==> src/rtl/arith_pkg.sv <==
// Shared arithmetic definitions: operation encoding and slice geometry helpers.
package arith_pkg;

  typedef enum logic {
    OP_ADD = 1'b0,
    OP_SUB = 1'b1
  } op_e;

  // True when the carry chain divides into equal, non-empty slices.
  function automatic bit slice_cfg_ok(input int width, input int stages);
    return (width >= 1) && (stages >= 1) && (stages <= width) && ((width % stages) == 0);
  endfunction

  // Bits per slice; falls back to 1 on a bad configuration so that
  // declarations stay legal until the elaboration check fires.
  function automatic int slice_width(input int width, input int stages);
    if (!slice_cfg_ok(width, stages)) return 1;
    return width / stages;
  endfunction

endpackage

==> src/rtl/adder_slice.sv <==
// Combinational SW-bit ripple slice of the pipelined carry chain.
module adder_slice #(
  parameter int SW = 4
) (
  input  logic [SW-1:0] a,
  input  logic [SW-1:0] b,
  input  logic          cin,
  output logic [SW-1:0] s,
  output logic          cout,
  output logic          c_msb_in
);

  // Slice sum; the carry into the MSB is recovered from the MSB sum bit.
  always_comb begin
    {cout, s} = {1'b0, a} + {1'b0, b} + {{SW{1'b0}}, cin};
    c_msb_in  = s[SW-1] ^ a[SW-1] ^ b[SW-1];
  end

endmodule

==> src/rtl/pipelined_adder.sv <==
// WIDTH-bit add/subtract unit with the carry chain split into STAGES
// registered slices behind a valid/ready handshake; the whole pipe stalls
// under backpressure.
module pipelined_adder
  import arith_pkg::*;
#(
  parameter int WIDTH  = 16,
  parameter int STAGES = 4
) (
  input  logic             clk,
  input  logic             rst,
  input  logic             in_valid,
  output logic             in_ready,
  input  logic [WIDTH-1:0] a_in,
  input  logic [WIDTH-1:0] b_in,
  input  logic             cin_in,
  input  logic             sub_in,
  output logic             out_valid,
  input  logic             out_ready,
  output logic [WIDTH-1:0] sum_out,
  output logic             cout_out,
  output logic             ovf_out
);

  localparam int SW = slice_width(WIDTH, STAGES);

  if (!slice_cfg_ok(WIDTH, STAGES)) begin : g_cfg_check
    $fatal(1, "pipelined_adder: need 1 <= STAGES <= WIDTH and WIDTH divisible by STAGES");
  end

  logic stall;
  op_e  op;

  // Index k is stage k: stage 0 holds captured operands, stage k>0 holds
  // result slices 0..k-1 plus the carry out of slice k-1.
  logic [STAGES:0]  v_q, v_d;
  logic [STAGES:0]  c_q, c_d;
  logic [WIDTH-1:0] s_q [STAGES+1];
  logic [WIDTH-1:0] s_d [STAGES+1];
  // Operand skew registers; stage STAGES no longer needs operands.
  logic [WIDTH-1:0] a_q [STAGES];
  logic [WIDTH-1:0] a_d [STAGES];
  logic [WIDTH-1:0] b_q [STAGES];
  logic [WIDTH-1:0] b_d [STAGES];
  logic             ovf_q, ovf_d;

  logic [STAGES-1:0][SW-1:0] sl_s;
  logic [STAGES-1:0]         sl_c;
  logic                      sl_m [STAGES];

  // Global stall: the result at the output is not being taken.
  always_comb begin
    stall    = v_q[STAGES] & ~out_ready;
    in_ready = ~stall;
  end

  // Slice g works on stage g's operands and produces stage g+1's data.
  for (genvar g = 0; g < STAGES; g++) begin : g_slice
    adder_slice #(.SW(SW)) u_slice (
      .a        (a_q[g][g*SW +: SW]),
      .b        (b_q[g][g*SW +: SW]),
      .cin      (c_q[g]),
      .s        (sl_s[g]),
      .cout     (sl_c[g]),
      .c_msb_in (sl_m[g])
    );
  end

  // Next-state for every stage: capture, slice add, skew and carry-forward.
  always_comb begin
    op      = op_e'(sub_in);
    v_d[0]  = in_valid & ~stall;
    a_d[0]  = a_in;
    b_d[0]  = (op == OP_SUB) ? ~b_in : b_in;
    c_d[0]  = (op == OP_SUB) ? 1'b1 : cin_in;
    s_d[0]  = '0;
    for (int unsigned k = 1; k < STAGES; k++) begin
      a_d[k] = a_q[k-1];
      b_d[k] = b_q[k-1];
    end
    for (int unsigned k = 1; k <= STAGES; k++) begin
      v_d[k]                  = v_q[k-1];
      c_d[k]                  = sl_c[k-1];
      s_d[k]                  = s_q[k-1];
      s_d[k][(k-1)*SW +: SW]  = sl_s[k-1];
    end
    ovf_d = sl_m[STAGES-1] ^ sl_c[STAGES-1];
  end

  // Pipeline registers: cleared by reset, frozen as a whole while stalled.
  always_ff @(posedge clk) begin
    if (rst) begin
      v_q   <= '0;
      c_q   <= '0;
      ovf_q <= 1'b0;
      for (int unsigned k = 0; k <= STAGES; k++) s_q[k] <= '0;
      for (int unsigned k = 0; k < STAGES; k++) begin
        a_q[k] <= '0;
        b_q[k] <= '0;
      end
    end else if (!stall) begin
      v_q   <= v_d;
      c_q   <= c_d;
      ovf_q <= ovf_d;
      for (int unsigned k = 0; k <= STAGES; k++) s_q[k] <= s_d[k];
      for (int unsigned k = 0; k < STAGES; k++) begin
        a_q[k] <= a_d[k];
        b_q[k] <= b_d[k];
      end
    end
  end

  assign out_valid = v_q[STAGES];
  assign sum_out   = s_q[STAGES];
  assign cout_out  = c_q[STAGES];
  assign ovf_out   = ovf_q;

endmodule

==> config.mk <==
export PLATFORM = ihp-sg13g2
export DESIGN_NAME = pipelined_adder
export DESIGN_NICKNAME = d
export VERILOG_FILES = /design/src/rtl/arith_pkg.sv /design/src/rtl/adder_slice.sv /design/src/rtl/pipelined_adder.sv
export SDC_FILE = /design/constraint.sdc
export NUM_CORES = 1
export LEC_CHECK = 0
export BUFFER_PORTS_ARGS = -buffer_cell sg13g2_buf_2
export CAP_MARGIN = 20
export CORE_MARGIN = 18
export CORE_UTILIZATION = 30
export CTS_BUF_LIST = sg13g2_buf_4 sg13g2_buf_8 sg13g2_buf_16
export DETAILED_ROUTE_END_ITERATION = 16
export PLACE_DENSITY = 0.54
export SYNTH_ARGS = -nofsm -noshare
export SYNTH_HDL_FRONTEND = slang
export SYNTH_SLANG_ARGS = --single-unit
==> constraint.sdc <==
create_clock -name clk -period 1.7 [get_ports clk]
set_input_delay 0.085 -clock clk [delete_from_list [all_inputs] [get_ports clk]]
set_output_delay 0.085 -clock clk [all_outputs]
set_load 0.01 [all_outputs]
==> impl_metrics.yaml, run 1 <==
worst_hold_path:
  hold_start: "out_ready"
  whs_path_depth: 5
  min_path_type: "primary input to flop"
drt:
  drt_pass1_iterations: 6
  final_antenna_net_count: 0
  num_vias: 5150
  wl_mm: 19.71
  drc_errors: 0
  route.metal3.wl_mm: 9.306
  drt_iter0_drc: 144
  wl_metal2_mm: 10.32
  wl_per_cell_um: 19.45
  metal4_wirelength_um: 79
  via_per_inst: 5.084
die:
  core_area_mm2: 0.03775
  taps: 0
  start_util_pct: 30.58
  die_h_um: 232.2
  top_level_ports: 58
  placementRows: 51
  dieArea_mm2: 0.05391
  die_w_um: 232.2
grt:
  grt_remaining_overflow: 0
  track_usage_pct: 5.049
  grt_max_degree: 17
  grt_pass1_wl_mm: 32.26
  antenna_found_initial: 0
  grt_pass1_vias: 5553
placement:
  dp.cells: 925
  portBuffers: 57
  dpl.hpwl_mm: 14.33
  gp_congestion: 0.4838
sta:
  clock_skew_ps: 4.678
  period_needed_ps: 1491
  setup_violations: 0
  maxSlewViolCount: 0
  hold_viol_final: 0
  grt_setup_unrepaired: "false"
  fmax_ghz: 0.6706
  slew_headroom_pct: 87.17
  drv_fanout: 1
  fin_crit_sh_pct: 87.71
  tightest_slew_ps: 321.8
  finalSetupTns_ps: 0
critical_path:
  start_kind: "flop"
  arrival_ps: 1410
  critPathLaunch: "v_q[4]$_SDFFE_PP0N_"
  r2r_cells: 7
  cp-end-kind: "output pin"
  worstSetupPathType: "flop to output pin"
  critical_path_required_ps: 1620
  r2r_start: "v_q[4]$_SDFFE_PP0N_"
  worstPathMaxFanout: 8
layout:
  insertedDiodeCount: 0
  drive_gt1_share_pct: 11.15
  fin_cells: 1013
  fin_nets: 1050
  final_common_cell: "nand2_1"
  area_growth_pct: 31.36
  fillers: 2393
  layout_common_cells: "nand2_1 (196), dfrbpq_1 (131), tiehi (131)"
  regArea_mm2: 0.006418
  multiInputGateArea_mm2: 0.004560
power:
  p_seq_share_pct: 50.8
  p_sw_w: 0.001364
  pwr-share-clk_pct: 45.0
  p_per_area_mw_per_mm2: 571.9
  power_w: 0.008675
  switching_share_pct: 15.72
  vdd_ir_drop_max_uv: 10750
  comb_power_share_pct: 4.2
  p_int_w: 0.007310
  cellLeakagePower_nw: 1486
cts:
  clock-sinks: 131
  cts_tree: "done"
  path_clk_slew_ps: 20
  cts_setup_buffers: 0
  clk_latency_ps: 370
  cts-root-buf: "buf_8"
  clock_path_buffers: 3
  numCtsBuffers: 49
  cts-htree-levels: 5
yosys:
  seq_area_frac_synth_pct: 55.58
  yosysWarnings: 1
  syn_area_mm2: 0.01155
  synth_seq_cells: 131
  synth_cell_types: 27
  syn_avg_cell_area_um2: 15.97
  synthCells: 723
outcome:
  status: "finished, violations left"
  violations: "max-fanout violations"
run:
  cap_violations: 0
==> power groups by stage <==
stage	sequential (W)	combinational [W]	clock (W)
6_report	0.00441	0.000362	0.00391
5_1_grt	0.00442	0.000415	0.00414
4_1_cts	0.00441	0.000363	0.00397
3_5_place_dp	0.00444	0.000310	0
3_3_place_gp	0.00444	0.000309	0
2_1_floorplan	0.00442	0.000227	0
==> cells in the mapped netlist <==
cell	n	share of area (%)
a21oi_1	113	8.9
nor2_1	51	3.2
nand4_1	3	0.28
nor4_1	3	0.28
and2_1	4	0.31
xnor2_1	13	1.6
nand3b_1	3	0.33
a21o_1	6	0.66
or3_2	2	0.25
and4_1	1	0.13
tiehi	1	0.063
or3_1	5	0.55
a221oi_1	4	0.50
nor2b_1	1	0.079
dfrbpq_1	131	56
nand2_1	196	12
o21ai_1	31	2.4
nor3_1	30	2.4
inv_1	15	0.71
buf_2	21	1.6
xor2_1	23	2.9
inv_2	1	0.063
buf_8	2	0.41
nand2b_1	1	0.079
or2_1	4	0.31
buf_1	33	2.1
nand3_1	25	2.0
==> layer usage <==
layer   part of all wire [%]  vias to the layer above  GRT usage [%]
Metal2                    52                     2189          11.76
Metal4                  0.40                        0              0
Metal1                     -                     2941              -
Metal5                     0                        -              0
Metal3                    47                       20          8.742
==> metrics by stage <==
step | util [%] | hold slack (ps) | instance area (um2) | setup WS, ps
final | 40.18 | 100.7 | 15170 | 208.9
after global routing | 40.18 | 112.0 | 15170 | 14.32
after CTS | 40.17 | 125.6 | 15160 | 18.76
after detailed placement | 34.58 | 265.0 | 13060 | 339.3
after global placement | 34.58 | 265.5 | 13060 | 400.0
after floorplan | - | 195.4 | 12490 | 692.5
==> final cells by class <==
cell class | count | area share (%)
Tie cell | 131 | 6.268
Multi-Input combinational cell | 519 | 30.06
Inverter | 16 | 0.5861
Clock inverter | 3 | 0.1077
Clock buffer | 49 | 9.916
Sequential cell | 131 | 42.31
Timing Repair Buffer | 164 | 10.75
==> final timing paths <==
kind                                                  to  slack (ps)
worst max-delay path                            in_ready         210
worst min-delay path            a_q[0][24]$_SDFFCE_PN0P_         100
worst max register to register   b_q[0][3]$_SDFFCE_PN0P_         460
worst min register to register  s_q[0][76]$_SDFFCE_PN0P_         290
==> worst max-delay path, cell delays in order (launching register included) <==
cell,delay [ps]
dfrbpq_1,180
nor2b_2,170
inv_2,110
buf_1,140
buf_1,150
buf_1,170
buf_2,120
==> what timing repair did <==
action                                 in CTS  in global routing
resized for setup                           0                  1
endpoints found under the hold margin      35                  0
hold buffers                               36                  0
setup endpoints to repair                   0                  1
==> sequential cells by signal, summed over array words and instances, names as in the netlist <==
| register | count |
|---|---|
| s_q | 40 |
| b_q | 40 |
| v_q | 5 |
| c_q | 5 |
| ovf_out | 1 |
| a_q | 40 |
==> cells by family after synthesis <==
kind of cell | count (synthesis) | synth area share [%]
and+or+nand+nor | 329 | 22.45
other | 1 | 0.06285
xor gates and xnor gates | 36 | 4.525
DFF | 131 | 55.58
AOI/OAI and AO/OA | 154 | 12.48
buffers and inverters | 72 | 4.903
No activity file was read; power rests on OpenSTA's default activity.
==> run 2, diff against run 1 <==
- CORE_UTILIZATION: 30 -> 60
- PLACE_DENSITY: 0.54 -> 0.9
==> impl_metrics.yaml, run 2 (synthesized netlist as in run 1, its figures left out) <==
grt:
  antenna_found_initial: 0
  grt_remaining_overflow: 0
  grt_pass1_wl_mm: 39.16
  track_usage_pct: 11.03
  grt_pass1_vias: 5930
  grt_max_degree: 17
power:
  p_int_w: 0.006659
  p_per_area_mw_per_mm2: 531.0
  comb_power_share_pct: 5.2
  cellLeakagePower_nw: 354.0
  vdd_ir_drop_max_uv: 18850
  power_w: 0.007975
  p_sw_w: 0.001316
  switching_share_pct: 16.50
  pwr-share-clk_pct: 39.6
  p_seq_share_pct: 55.2
placement:
  dpl.hpwl_mm: 14.13
  portBuffers: 57
  gp_congestion: 0.4975
  place_ws_ps: 354.4
  place_area_mm2: 0.01306
die:
  die_h_um: 174.7
  taps: 0
  top_level_ports: 58
  dieArea_mm2: 0.03053
  start_util_pct: 61.38
  die_w_um: 174.7
  placementRows: 36
  core_area_mm2: 0.01881
cts:
  clk_latency_ps: 560
  cts_tree: "done"
  cts-htree-levels: 5
  numCtsBuffers: 49
  clock-sinks: 131
  path_clk_slew_ps: 40
  clock_path_buffers: 3
  cts-root-buf: "buf_4"
  cts_setup_buffers: 0
sta:
  fin_crit_sh_pct: 91.38
  tightest_slew_ps: 354.8
  hold_viol_final: 0
  period_needed_ps: 1554
  finalSetupTns_ps: 0
  fmax_ghz: 0.6437
  setup_violations: 0
  slew_headroom_pct: 85.85
  maxSlewViolCount: 0
  clock_skew_ps: 14.24
  setup_ws_ps: 146.5
  grt_setup_unrepaired: "false"
  drv_fanout: 1
drt:
  drt_iter0_drc: 430
  wl_per_cell_um: 23.77
  wl_mm: 24.30
  drt_pass1_iterations: 5
  drc_errors: 0
  num_vias: 6045
  via_per_inst: 5.915
  final_antenna_net_count: 0
worst_hold_path:
  min_path_type: "primary input to flop"
critical_path:
  arrival_ps: 1470
  worstSetupPathType: "flop to output pin"
  critical_path_required_ps: 1620
  worstPathCellList: "nor2b_2 > inv_2 > buf_1 > buf_1 > buf_2"
  cp-end-kind: "output pin"
  r2r_start: "v_q[4]$_SDFFE_PP0N_"
  cp_top_family: "buffers and inverters"
  start_kind: "flop"
  worst-path-stages: 5
  endpoint: "in_ready"
  critPathMaxStageDelay_ps: 190
  worstPathMaxFanout: 8
  r2r_setup_slack_ps: 260
  r2r_cells: 6
  cp_common_cell: "buf_1"
  critPathBufInv: 4
  critPathLaunch: "v_q[4]$_SDFFE_PP0N_"
  r2r_end: "c_q[0]$_SDFFE_PP0N_"
  crit_path_top_delay_cell: "dfrbpq_1"
layout:
  layout_common_cells: "nand2_1 (196), dfrbpq_1 (131), tiehi (131)"
  fin_nets: 1059
  area_growth_pct: 30.06
  drive_gt1_share_pct: 11.15
  insertedDiodeCount: 0
  final_common_cell: "nand2_1"
  fin_area_mm2: 0.01502
  final_core_util_pct: 79.83
  reg_top3: "a_q x40, b_q x40, s_q x40"
run:
  cap_violations: 0
outcome:
  status: "finished, violations left"
  violations: "max-fanout violations"
run 2: changes by cell type in the layout (fill, tap and decap cells not counted), sizes merged:
cell         delta
dlygate4sd3     +9
run 2: layout make-up:
type                       count  area (um2)
clock buffer                  49        1205
inverter                      16       88.91
fill                         682        3794
clock inverter                 3       16.33
timing repair buffer         173        1780
tie                          131       950.7
multi-input combinational    519        4560
sequential                   131        6418
run 2: worst register-to-register path, stage by stage (launching register included):
cell           delay, ps
dfrbpq_1             190
nor2b_2              160
buf_1                200
buf_1                220
nor3_1                80
dlygate4sd3_1        390
nor3_1                70
run 2: layer usage:
metal	vias to the layer above	track usage [%]	wire length [um]
Metal3	296	14.97	9450
Metal1	2956	-	-
Metal2	2793	30.77	13170
Metal4	0	0.4016	1672
Metal5	-	0	0
run 2: metrics by stage:
stage	std cells	hold WS (ps)
after floorplan	853	195.4
after CTS	1022	49.62
after detailed placement	925	264.5
final	1022	80.52
after global routing	1022	54.75
after global placement	925	260.6
run 2: timing repair:
item	in CTS	in global routing
hold endpoints to repair	73	0
hold buffers	45	0
setup endpoints to repair	0	1
gates resized for setup	0	1
run 2: power by group through the flow:
stage	registers, W	logic, W	clock network [W]
after floorplan	0.00442	0.000227	0
after global placement	0.00443	0.000294	0
after detailed placement	0.00444	0.000305	0
after CTS	0.00440	0.000387	0.00313
after global routing	0.00441	0.000459	0.00333
final	0.00440	0.000415	0.00316
run 2: worst min-delay path by stage:
stage | startpoint | to | slack, ps | cells after the start
finish | rst | s_q[0][33]$_SDFFCE_PN0P_ | 80 | 3
global route | rst | s_q[0][33]$_SDFFCE_PN0P_ | 50 | 3
CTS | a_in[13] | a_q[0][13]$_SDFFCE_PN0P_ | 50 | 4
detailed placement | a_in[13] | a_q[0][13]$_SDFFCE_PN0P_ | 260 | 3
global placement | a_in[2] | a_q[0][2]$_SDFFCE_PN0P_ | 260 | 3
floorplan | a_in[0] | a_q[0][0]$_SDFFCE_PN0P_ | 200 | 2
==> run 3, diff against run 2 <==
- ABC_AREA: unset -> 1
- PLACE_DENSITY: 0.9 -> 0.91
==> impl_metrics.yaml, run 3 <==
power:
  switching_share_pct: 16.92
  cellLeakagePower_nw: 336.1
  comb_power_share_pct: 5.0
  p_seq_share_pct: 54.9
  p_per_area_mw_per_mm2: 564.1
  pwr-share-clk_pct: 40.1
  p_sw_w: 0.001352
  vdd_ir_drop_max_uv: 7398
  p_int_w: 0.006637
yosys:
  syn_area_mm2: 0.01065
  synth_cell_types: 19
  syn_avg_cell_area_um2: 16.14
  synth_comb_area_leader: "simple AND/OR/NAND/NOR gates"
  yosysWarnings: 1
  synthTopCellsByArea: "dfrbpq_1 (60%), nand2_1 (12%), o21ai_1 (11%)"
  synth_xor_area_share_pct: 3.679
  synth_seq_cells: 131
  synth_top_area_cell: "dfrbpq_1"
  seq_area_frac_synth_pct: 60.25
  yosysTopAreaCellShare_pct: 60.25
  synthCells: 660
  yosys-top-cells-count: "nand2_1 (177), dfrbpq_1 (131), o21ai_1 (126)"
  synthFlopType: "dfrbpq_1"
  synthMuxAreaShare_pct: 0
  yosysMostFrequentCell: "nand2_1"
  synthSimpleGateAreaFrac_pct: 15.41
  synth_compound_gate_area_share_pct: 11.63
drt:
  num_vias: 5260
  wl_mm: 23.10
  via_per_inst: 5.456
  wl_per_cell_um: 23.96
  drc_errors: 0
  drt_pass1_iterations: 4
  drt_iter0_drc: 368
  final_antenna_net_count: 0
sta:
  clock_skew_ps: 16.07
  grt_setup_unrepaired: "false"
  period_needed_ps: 1494
  drv_fanout: 1
  hold_viol_final: 0
  setup_violations: 0
  setup_ws_ps: 205.5
  finalSetupTns_ps: 0
  slew_headroom_pct: 86.61
  maxSlewViolCount: 0
  fin_crit_sh_pct: 87.91
  fmax_ghz: 0.6691
  tightest_slew_ps: 335.8
layout:
  multiInputGateArea_mm2: 0.003277
  reg_top3: "a_q x40, b_q x40, s_q x40"
  fin_nets: 1001
  area_growth_pct: 32.96
  final_core_util_pct: 80.52
  insertedDiodeCount: 0
  final_common_cell: "nand2_1"
  regArea_mm2: 0.006418
  layout_common_cells: "nand2_1 (177), dfrbpq_1 (131), tiehi (131)"
  drive_gt1_share_pct: 12.86
  fin_cells: 964
  fillers: 590
cts:
  clock_path_buffers: 3
  path_clk_slew_ps: 50
  cts-root-buf: "buf_4"
  cts_tree: "done"
  numCtsBuffers: 49
  clk_latency_ps: 560
  cts-htree-levels: 5
  clock-sinks: 131
die:
  die_h_um: 169.2
  start_util_pct: 60.56
  top_level_ports: 58
  die_w_um: 169.2
  taps: 0
  placementRows: 35
  core_area_mm2: 0.01759
  dieArea_mm2: 0.02864
grt:
  grt_pass1_vias: 5323
  grt_remaining_overflow: 0
  grt_pass1_wl_mm: 36.60
  antenna_found_initial: 0
  track_usage_pct: 11.39
  grt_max_degree: 17
run:
  cap_violations: 0
critical_path:
  r2r_cells: 8
  r2r_start: "v_q[4]$_SDFFE_PP0N_"
  r2r_end: "c_q[0]$_SDFFE_PP0N_"
  worstPathMaxFanout: 8
  start_kind: "flop"
  worstSetupPathType: "flop to flop"
  arrival_ps: 1900
  r2r_setup_slack_ps: 210
  cp-end-kind: "flop"
  critical_path_required_ps: 2110
placement:
  gp_congestion: 0.4686
  dp.cells: 867
  portBuffers: 57
  place_ws_ps: 460.9
  dpl.hpwl_mm: 12.35
worst_hold_path:
  hold_start: "sub_in"
  min_path_type: "primary input to flop"
  hold-path-endpoint: "b_q[0][0]$_SDFFCE_PN0P_"
  whs_path_depth: 5
outcome:
  status: "finished, violations left"
  violations: "max-fanout violations"
run 3: worst max-delay path by stage:
stage | from | endpoint | slack (ps) | depth (start not counted)
finish | v_q[4]$_SDFFE_PP0N_ | c_q[0]$_SDFFE_PP0N_ | 210 | 8
global route | v_q[4]$_SDFFE_PP0N_ | c_q[0]$_SDFFE_PP0N_ | 110 | 8
CTS | v_q[4]$_SDFFE_PP0N_ | c_q[0]$_SDFFE_PP0N_ | 150 | 8
global placement | v_q[4]$_SDFFE_PP0N_ | b_q[0][12]$_SDFFCE_PN0P_ | 530 | 7
floorplan | v_q[4]$_SDFFE_PP0N_ | c_q[0]$_SDFFE_PP0N_ | 800 | 8
detailed placement | v_q[4]$_SDFFE_PP0N_ | a_q[0][47]$_SDFFCE_PN0P_ | 460 | 7
run 3: power by group through the flow:
stage / logic (W) / registers (W) / clock network, W
after floorplan: 0.000200 / 0.00441 / 0
after global placement: 0.000272 / 0.00441 / 0
after detailed placement: 0.000283 / 0.00442 / 0
after CTS: 0.000368 / 0.00438 / 0.00316
after global routing: 0.000441 / 0.00439 / 0.00339
final: 0.000400 / 0.00438 / 0.00320
run 3: logic make-up after synthesis:
group / count (synthesis)
AO/OA/AOI/OAI: 135
XOR/XNOR: 27
buffers and inverters: 149
flip-flops: 131
other: 1
AND/OR/NAND/NOR: 217
run 3: repair_timing:
action                                 CTS  global route
setup endpoints to repair                0             1
resized for setup                        0             1
endpoints found under the hold margin   57             0
hold buffers                            45             0
setup buffers                            0             0
run 3: per-layer routing:
| layer | global-route usage (%) | vias up | routed length, um |
|---|---|---|---|
| Metal3 | 14.56 | 281 | 8263 |
| Metal2 | 31.97 | 2376 | 12740 |
| Metal1 | - | 2603 | - |
| Metal4 | 1.309 | 0 | 2096 |
| Metal5 | 0 | - | 0 |
run 3: cell type report:
type / instances / share of cell area (%)
inverter: 118 / 4.548
tie: 131 / 6.713
clock inverter: 3 / 0.1153
clock buffer: 49 / 8.506
sequential: 131 / 45.31
multi-input combinational: 379 / 23.14
timing repair buffer: 153 / 11.67
run 3: worst max-delay path, stage by stage (launching register included):
cell	delay, ps
dfrbpq_1	180
nor2b_2	100
nor2_2	120
buf_8	120
buf_4	110
buf_1	170
o21ai_1	70
dlygate4sd3_1	400
o21ai_1	80
run 3: stage by stage:
step / power, W / instance area (um2) / hold WS, ps
after floorplan: 0.004606 / 11600 / 137.7
after global placement: 0.004686 / 12200 / 227.7
after detailed placement: 0.004704 / 12200 / 232.4
after CTS: 0.007910 / 14160 / 16.15
after global routing: 0.008218 / 14160 / 46.56
final: 0.007989 / 14160 / 55.30
